--- config.mk ---
export PLATFORM = ihp-sg13g2
export DESIGN_NAME = tone_generator
export DESIGN_NICKNAME = d
export VERILOG_FILES = /design/src/rtl/tone_generator.sv
export SDC_FILE = /design/constraint.sdc
export NUM_CORES = 1
export LEC_CHECK = 0
export ABC_AREA = 1
export BUFFER_PORTS_ARGS = -buffer_cell sg13g2_buf_4
export CAP_MARGIN = 20
export CORE_MARGIN = 30
export CORE_UTILIZATION = 55
export DETAILED_ROUTE_END_ITERATION = 6
export PLACE_DENSITY = 0.83
export SYNTH_ARGS = -nofsm -noshare
export SYNTH_HDL_FRONTEND = slang
export SYNTH_SLANG_ARGS = --single-unit
--- constraint.sdc ---
create_clock -name clk -period 5.3 [get_ports clk]
set_clock_uncertainty 0.15 [all_clocks]
set_input_delay 0 -clock clk [delete_from_list [all_inputs] [get_ports clk]]
set_output_delay 0 -clock clk [all_outputs]
set_load 0.01 [all_outputs]
--- src/rtl/tone_generator.sv ---
`default_nettype none
// ============================================================================
// Module   : tone_generator
// Purpose  : Square-wave note synthesizer. Latches a note code (1..7 = do..si),
//            inserts a silent articulation gap of GAP_CYCLES before each new
//            note, then toggles the speaker every H cycles. H comes from the
//            latched note and the live octave selection, so octave-only
//            changes take effect at the next waveform edge without a gap.
// Ports    : clk         - system clock, rising edge
//            reset       - asynchronous reset, active low
//            note_in     - note code; 1..7 valid, 0 and 8..15 are rest
//            octave_keys - 00/11 middle, 01 high, 10 low
//            mute        - forces silence while high (highest priority)
//            speaker     - square-wave output
//            active      - high while a tone is sounding
//            cur_note    - latched note (0 while silent)
// Revision : 1.0 - initial release
// ============================================================================
module tone_generator #(
  parameter int CLK_FREQ   = 100_000_000,
  parameter int GAP_CYCLES = 1_000_000,
  parameter int CNT_W      = 20
) (
  input  logic       clk,
  input  logic       reset,
  input  logic [3:0] note_in,
  input  logic [1:0] octave_keys,
  input  logic       mute,
  output logic       speaker,
  output logic       active,
  output logic [3:0] cur_note
);

  typedef enum logic [1:0] {
    SILENT = 2'd0,
    GAP    = 2'd1,
    TONE   = 2'd2
  } state_t;

  localparam logic [CNT_W-1:0] c_GAP_LAST = CNT_W'(GAP_CYCLES - 1);

  // Base half-period per note, folded to constants at elaboration.
  function automatic logic [CNT_W-1:0] base_half(input logic [3:0] n);
    case (n)
      4'd1:    base_half = CNT_W'(CLK_FREQ / (2 * 262));
      4'd2:    base_half = CNT_W'(CLK_FREQ / (2 * 294));
      4'd3:    base_half = CNT_W'(CLK_FREQ / (2 * 330));
      4'd4:    base_half = CNT_W'(CLK_FREQ / (2 * 349));
      4'd5:    base_half = CNT_W'(CLK_FREQ / (2 * 392));
      4'd6:    base_half = CNT_W'(CLK_FREQ / (2 * 440));
      4'd7:    base_half = CNT_W'(CLK_FREQ / (2 * 494));
      default: base_half = '0;
    endcase
  endfunction

  state_t           r_state, w_state;
  logic [3:0]       r_cur_note, w_cur_note;
  logic [CNT_W-1:0] r_gap_cnt, w_gap_cnt;
  logic [CNT_W-1:0] r_ph_cnt, w_ph_cnt;
  logic             r_speaker, w_speaker;

  logic             w_valid;
  logic             w_new_note;
  logic [CNT_W-1:0] w_h0;
  logic [CNT_W-1:0] w_h;
  logic [CNT_W-1:0] w_h_last;

  assign w_valid    = (note_in != 4'd0) && (note_in <= 4'd7);
  assign w_new_note = w_valid && (note_in != r_cur_note);

  // Half-period follows octave_keys every cycle; ph_cnt is never cleared on
  // an octave change, so a shorter H simply makes the >= compare fire sooner.
  assign w_h0 = base_half(r_cur_note);
  always_comb begin
    w_h = w_h0;
    case (octave_keys)
      2'b01:   w_h = w_h0 >> 1;
      2'b10:   w_h = w_h0 << 1;
      default: w_h = w_h0;
    endcase
  end
  assign w_h_last = w_h - CNT_W'(1);

  always_ff @(posedge clk or negedge reset) begin
    if (!reset) begin
      r_state    <= SILENT;
      r_cur_note <= 4'd0;
      r_gap_cnt  <= '0;
      r_ph_cnt   <= '0;
      r_speaker  <= 1'b0;
    end else begin
      r_state    <= w_state;
      r_cur_note <= w_cur_note;
      r_gap_cnt  <= w_gap_cnt;
      r_ph_cnt   <= w_ph_cnt;
      r_speaker  <= w_speaker;
    end
  end

  always_comb begin
    w_state    = r_state;
    w_cur_note = r_cur_note;
    w_gap_cnt  = r_gap_cnt;
    w_ph_cnt   = r_ph_cnt;
    w_speaker  = r_speaker;

    case (r_state)
      SILENT: begin
        w_speaker = 1'b0;
        if (w_valid) begin
          w_state    = GAP;
          w_cur_note = note_in;
          w_gap_cnt  = '0;
        end
      end

      GAP: begin
        w_speaker = 1'b0;
        if (!w_valid) begin
          w_state    = SILENT;
          w_cur_note = 4'd0;
        end else if (w_new_note) begin
          // Re-articulation during the gap restarts the silent interval.
          w_cur_note = note_in;
          w_gap_cnt  = '0;
        end else if (r_gap_cnt == c_GAP_LAST) begin
          w_state   = TONE;
          w_speaker = 1'b1;
          w_ph_cnt  = '0;
        end else begin
          w_gap_cnt = r_gap_cnt + CNT_W'(1);
        end
      end

      TONE: begin
        if (!w_valid) begin
          w_state    = SILENT;
          w_speaker  = 1'b0;
          w_cur_note = 4'd0;
        end else if (w_new_note) begin
          w_state    = GAP;
          w_speaker  = 1'b0;
          w_cur_note = note_in;
          w_gap_cnt  = '0;
        end else if (r_ph_cnt >= w_h_last) begin
          w_speaker = ~r_speaker;
          w_ph_cnt  = '0;
        end else begin
          w_ph_cnt = r_ph_cnt + CNT_W'(1);
        end
      end

      default: begin
        w_state    = SILENT;
        w_speaker  = 1'b0;
        w_cur_note = 4'd0;
      end
    endcase

    // Mute overrides every other transition.
    if (mute) begin
      w_state    = SILENT;
      w_speaker  = 1'b0;
      w_cur_note = 4'd0;
    end
  end

  assign speaker  = r_speaker;
  assign active   = (r_state == TONE);
  assign cur_note = r_cur_note;

endmodule
`default_nettype wire

==> metrics, run 1 <==
fillers=around 630; Worst path top cell family by delay=simple AND/OR/NAND/NOR gates; hold_ws=between 0.1 and 0.15 ns; worst-path maximum fanout=8; Worst Setup Path Type=reg2reg; setup TNS=0 ns; Worst path depth=22; Post-DRT Antenna Nets=0; leakage power=312.5 nW; Die X=~170 um; peak supply drop=between 1.5 and 2 mV; GR Overflow Total=0; Fin. Hold Viols=0; final net count=between 500 and 600; Post-Synthesis Cells=501; Ports=15; Clock Power Share=about 14%; GRT Util Overall=under 10%; Buf+Inv Stages, Crit Path=4; Seq cells post-synth=47; R2R setup slack=2.79 ns; synth top area cells=dfrbpq_1, nand2_1, nor2_1; worst-path cell chain=inv_8, nand2_2, nand2_2, nand2_2, inv_4, buf_1, a21oi_1, nand3_1, nand2b_1, nor2_1, nand3_1, nor2_1, nand2_1, nand2_1, nand2_1, nand2_1, nand2_1, nand2_1, nand2_2, nand3_1, buf_1, a21oi_1; Root Buffer=buf_4; Post-CTS Setup Inserts=0; Worst EP required=approximately 5.3 ns; CP dominant cell by count=nand2_1; die area=between 20000 and 30000 um2; worst setup margin=roughly 2.8 ns; Setup WS pre-CTS=about 2.8 ns; number of max-cap violations=0; Vias/cell=just over 6; clock buffer depth=2; CTS tree=done; CP Launch Type=register; Ys Warns=1; Switch Pwr=approximately 0.28 mW; vias=about 3300; Metal4 WL post-DR=roughly 500 um; Mapped Avg Cell Area=about 13 um2; Design Area, Final=between 6000 and 7000 um2; CTS Hold Bufs=9; syn nets=510; Antenna diodes=0; sequential fraction of the synthesis area=a little over a third; n_taps=0; Post-Route WL=11230 um; Final setup viols=0; worst skew pair latency=0.23 ns; Hold Crit Depth=7; drt drc=0; slowest library cell on the worst path=dfrbpq_1; switching share of power=27.99%; Max-slew headroom=a little under nine tenths; WL Metal2=between 6000 and 7000 um; Placed Instance Area=between 6000 and 7000 um2; largest net degree at the start of global routing=9; H-Tree Depth=3; CTS Sinks=47; die height=167.4 um; status=finished, final reports clean; Comb pwr share=between 20 and 30%; clock slew at reported path FFs=about 0.050 ns; Critical Path AT=about 2.5 ns; DR iter-0 viols=~220; core box area=approximately 11000 um2; WL/cell=roughly 21 um; vias in the first global route=3241; post_cts resized=0; CTS buffer count=9; Initial Utilization=about 56%; row cnt=28; Synth top area share=roughly 36%; worst slew pin tran=0.3482 ns; Tcrit/Tclk final=between 40% and 50%; ys flop type=dfrbpq_1; Max Clk Rate=about 0.40 GHz; Final Critical Period=around 2.5 ns; first-pass GRT wire length=around 19000 um; Multi-input gate area=between 3000 and 4000 um2; max incr delay on CP=0.36 ns; sequential cell area=around 2300 um2; share of post-route cells with drive strength above 1=between 10% and 20%; pins over their slew limit=0; max-fanout violation count=0; initial antenna violation count=0; Reg power frac=57.7%; Detail Placement HPWL=around 8900 um; RSZ-0062 raised after global routing=false; power per cell area=146.2 nW/um2; I/O Buffers=14; DRT Pass-1 Iters=4; area of the mapped netlist=~6300 um2; Synth cell types=34; cells on worst reg2reg path=22; CP endpoint kind=register; GP Congestion=0.4926; Pint=0.7124 mW; Hold Crit Class=in2reg; post-synth top area cell=dfrbpq_1; Syn-to-layout area delta=6.602%; total power=just under 1 mW; Metal3 WL post-DR=4452 um
==> cells by family (layout without fill, tap and decap cells) <==
logic type | Yosys count | count (layout) | synth area share, %
XOR/XNOR | 20 | 20 | 4.573
buffers and inverters | 87 | 126 | 10.17
flip-flops | 47 | 47 | 36.27
AND/OR/NAND/NOR | 268 | 268 | 35.93
AO/OA/AOI/OAI | 79 | 79 | 13.06
==> Yosys cell counts (4+ instances only) <==
cell type and n:
a21oi_1 33, a21oi_2 13, a22oi_1 8, and2_1 6, buf_2 4, buf_8 4, dfrbpq_1 47, inv_1 65
inv_2 6, nand2_1 85, nand2_2 15, nand2b_1 6, nand3_1 35, nand4_1 4, nor2_1 61, nor2_2 11
nor2b_1 9, nor3_1 22, nor4_1 6, o21ai_1 19, xnor2_1 13, xor2_1 7
==> worst reg2reg max path: stages (launching register included) <==
cell and delay [ns]:
dfrbpq_1 0.36, inv_8 0.07, nand2_2 0.07, nand2_2 0.09, nand2_2 0.12, inv_4 0.05, buf_1 0.12, a21oi_1 0.13
nand3_1 0.12, nand2b_1 0.08, nor2_1 0.04, nand3_1 0.04, nor2_1 0.04, nand2_1 0.05, nand2_1 0.05, nand2_1 0.04
nand2_1 0.06, nand2_1 0.04, nand2_1 0.06, nand2_2 0.05, nand3_1 0.24, buf_1 0.24, a21oi_1 0.09
==> cell usage in the layout, fill, tap and decap left out, types with 8 or more instances in the layout <==
cell type / count
nand2_1: 85
buf_4: 23
nand3_1: 35
dlygate4sd3_1: 9
xnor2_1: 13
o21ai_1: 19
nor2_1: 61
nor3_1: 22
nor2_2: 11
a21oi_1: 33
buf_1: 18
nand2_2: 15
dfrbpq_1: 47
a22oi_1: 8
inv_1: 66
nor2b_1: 9
a21oi_2: 13
==> area by class of cell <==
class | instances | area share, %
clock inverters | 1 | 0.08043
flip-flops and latches | 47 | 34.02
inverters | 75 | 6.622
clock buffers | 9 | 1.930
repair buffers | 41 | 7.105
multi-input cells | 367 | 50.24
==> per-stage QoR <==
| stage | cells | util [%] |
|---|---|---|
| 3_3_place_gp | 521 | 57.24 |
| 4_1_cts | 540 | 59.74 |
| 2_1_floorplan | 501 | - |
| 3_5_place_dp | 521 | 57.24 |
| 5_1_grt | 540 | 59.74 |
| 6_report | 540 | 59.74 |
==> state kept, by name, summed over array words and instances (netlist names) <==
register and cells:
r_gap_cnt 20, r_ph_cnt 20, speaker 1, cur_note 4, r_state 2
==> routing by layer <==
| metal | GRT usage, % | vias to the layer above | share of wire (%) |
|---|---|---|---|
| Metal3 | 7.864 | 109 | 40 |
| Metal4 | 0.1740 | 0 | 4.5 |
| Metal5 | 0 | - | 0 |
| Metal1 | - | 1733 | - |
| Metal2 | 14.62 | 1487 | 56 |
==> power groups by stage <==
stage / Sequential, mW / Combinational, mW / Clock, mW
after global routing: 0.574 / 0.313 / 0.155
after CTS: 0.571 / 0.276 / 0.144
final: 0.571 / 0.280 / 0.139
after floorplan: 0.570 / 0.215 / 0
after global placement: 0.577 / 0.259 / 0
after detailed placement: 0.578 / 0.267 / 0
==> path summary, 6_finish.rpt <==
kind                         startpoint       endpoint
min                          note_in[3]    cur_note[0]
min reg2reg                r_ph_cnt[19]   r_ph_cnt[19]
max in group asynchronous         reset  r_gap_cnt[18]
max                         cur_note[0]    r_ph_cnt[6]
max reg2reg                 cur_note[0]    r_ph_cnt[6]
min in group asynchronous         reset   r_ph_cnt[16]
No activity file was read; power rests on OpenSTA's default activity.
==> run 2: changes to the inputs <==
PLACE_DENSITY = 0.86   (was 0.83)
clock period = 2.3 ns   (was 5.3 ns; I/O delays follow)
==> run 2 against run 1 <==
Compared with the run above: final area increased by 3.1%; highest routed layer unchanged; combinational power increased by 140%; fmax increased by 16%.
==> metrics, run 2 (synthesis gave the netlist of run 1 again) <==
status=finished, final reports clean (unchanged); Root Buffer=buf_4 (unchanged); GR Metal3 Demand/Resource=7.839% (was 7.864%); R2R setup slack=0.14 ns (was 2.79 ns); Critical Path AT=2.12 ns (was 2.47 ns); vias in the first global route=3250 (was 3241); max incr delay on CP=0.22 ns (was 0.36 ns); Max Clk Rate=0.4631 GHz (was 0.3979 GHz); drt drc=0 (unchanged); Hold Crit Class=in2reg (unchanged); core box area=11330 um2 (unchanged); Pint=1.663 mW (was 0.7124 mW); worst skew pair latency=0.24 ns (was 0.23 ns); I/O Buffers=14 (unchanged); first-pass GRT wire length=18400 um (was 18650 um); hold_ws=0.07108 ns (was 0.1043 ns); Worst Setup EP=r_ph_cnt[8] (was r_ph_cnt[6]); worst setup path startpoint=cur_note[2] (was cur_note[0]); Final setup viols=0 (unchanged); Metal3 WL post-DR=4617 um (was 4452 um); hold_sp=note_in[3] (unchanged); power per cell area=330.9 nW/um2 (was 146.2 nW/um2); Max-slew headroom=88.11% (was 86.11%); die area=28030 um2 (unchanged); largest net degree at the start of global routing=9 (unchanged); Syn-to-layout area delta=9.946% (was 6.602%); CTS tree=done (unchanged); number of max-cap violations=0 (unchanged); clock slew at reported path FFs=0.05 ns (about the same); Tcrit/Tclk final=93.89% (was 47.42%); Vias/cell=6.167 (was 6.165); initial antenna violation count=0 (unchanged); GR Overflow Total=0 (unchanged); WL/cell=20.31 um (was 20.80 um); worst-path cell chain=buf_1, nor2_2, nand2_2, nand2_2, inv_4, a21oi_2, nand3_1, and2_1, nor3_2, nand2_1, nor4_1, nand2_1, nand2_1, nand2_2, nand3_1, buf_4, buf_4, a21oi_1 (was inv_8, nand2_2, nand2_2, nand2_2, inv_4, buf_1, a21oi_1, nand3_1, nand2b_1, nor2_1, nand3_1, nor2_1, nand2_1, nand2_1, nand2_1, nand2_1, nand2_1, nand2_1, nand2_2, nand3_1, buf_1, a21oi_1); Buf+Inv Stages, Crit Path=4 (unchanged); Metal2 GRT Util=14.57% (was 14.62%); n_taps=0 (unchanged); Detail Placement HPWL=8956 um (was 8944 um); Antenna diodes=0 (unchanged); most crowded layer after global routing=Metal2 (unchanged); CTS Sinks=47 (unchanged); Post-Route WL=11330 um (was 11230 um); Initial Utilization=56.04% (unchanged); Worst Setup Path Type=reg2reg (unchanged); WL Metal2=5971 um (was 6279 um); Worst path top cell family by delay=simple AND/OR/NAND/NOR gates (unchanged); peak supply drop=2.349 mV (was 1.863 mV); final net count=568 (was 550); Post-DRT Antenna Nets=0 (unchanged); switching share of power=27.98% (was 27.99%); CP endpoint kind=register (unchanged); Worst EP required=2.26 ns (was 5.25 ns); clock buffer depth=2 (unchanged); Ports=15 (unchanged); Clock Power Share=13.8% (was 14.0%); commonest non-fill, non-tap cell in the layout=nand2_1 (unchanged); Metal4 Usage GRT=0% (was 0.1740%); Final Critical Period=2.160 ns (was 2.513 ns); GP Congestion=0.4966 (was 0.4926); CTS buffer count=9 (unchanged); die height=167.4 um (unchanged); leakage power=308.9 nW (was 312.5 nW); pins over their slew limit=0 (unchanged); worst-path maximum fanout=8 (unchanged); CP Launch Type=register (unchanged); vias=3441 (was 3329); H-Tree Depth=3 (unchanged); most frequent cells in the layout=nand2_1, inv_1, nor2_1 (unchanged); Worst path depth=18 (was 22); Metal4 WL post-DR=742 um (was 500 um); share of post-route cells with drive strength above 1=17.38% (was 14.26%); DR iter-0 viols=229 (was 216); worst slew pin tran=0.2981 ns (was 0.3482 ns); Die X=167.4 um (unchanged); Comb pwr share=29.2% (was 28.3%); cells on worst reg2reg path=18 (was 22); r2r startpoint=cur_note[2] (was cur_note[0]); DRT Pass-1 Iters=4 (unchanged); row cnt=28 (unchanged); Switch Pwr=0.6464 mW (was 0.2770 mW); GRT Util Overall=5.412% (was 5.467%); setup TNS=0 ns (unchanged); Fin. Hold Viols=0 (unchanged); slowest library cell on the worst path=dfrbpq_2 (was dfrbpq_1); max-fanout violation count=0 (unchanged); Worst R2R End=r_ph_cnt[8] (was r_ph_cnt[6]); Reg power frac=57.1% (was 57.7%)
-- run 2: per-layer routing --
metal / part of all wire, % / vias up
Metal1: - / 1767
Metal2: 53 / 1534
Metal3: 41 / 140
Metal4: 6.5 / 0
Metal5: 0 / -
-- run 2: worst min-delay path, cell delays in order --
cell and delay [ns]:
buf_4 0.06, xor2_1 0.09, nor4_2 0.07, nand2_1 0.04
nand2_1 0.07, nand2_1 0.05, o21ai_1 0.04
-- run 2: cell type report --
type                       instances  area [um2]
clock inverter                     1       5.443
timing repair buffer              59       642.3
clock buffer                       9       130.6
inverter                          75       448.2
sequential                        47        2310
multi-input combinational        367        3444
fill                             597        4349
-- run 2: repair_timing --
item / in CTS / in global routing
pin swaps: 0 / 5
setup endpoints to repair: 1 / 19
hold endpoints to repair: 12 / 0
setup buffers: 0 / 11
resized for setup: 1 / 16
hold buffers: 9 / 0
-- run 2: power by group through the flow --
stage	logic (mW)	clock network (mW)	registers, mW
3_5_place_dp	0.616	0	1.33
3_3_place_gp	0.599	0	1.33
4_1_cts	0.639	0.328	1.32
2_1_floorplan	0.495	0	1.31
6_report	0.674	0.318	1.32
5_1_grt	0.751	0.355	1.33
-- run 2: worst min-delay path by stage --
stage,to,cells after the start
global placement,cur_note[1],3
CTS,cur_note[0],7
detailed placement,cur_note[2],3
finish,cur_note[0],7
global route,cur_note[0],7
floorplan,cur_note[0],0
-- run 2: metrics by stage --
stage                     total power [mW]  util, %  area (um2)  worst slack (ns)  instances
final                                2.310    61.61        6980            0.1405        558
after global placement               1.926    57.75        6543            0.1087        528
after floorplan                      1.808        -        6349            0.3368        501
after CTS                            2.285    60.27        6828           0.01748        547
after detailed placement             1.949    57.75        6543           0.03188        528
after global routing                 2.433    61.61        6980          -0.01485        558
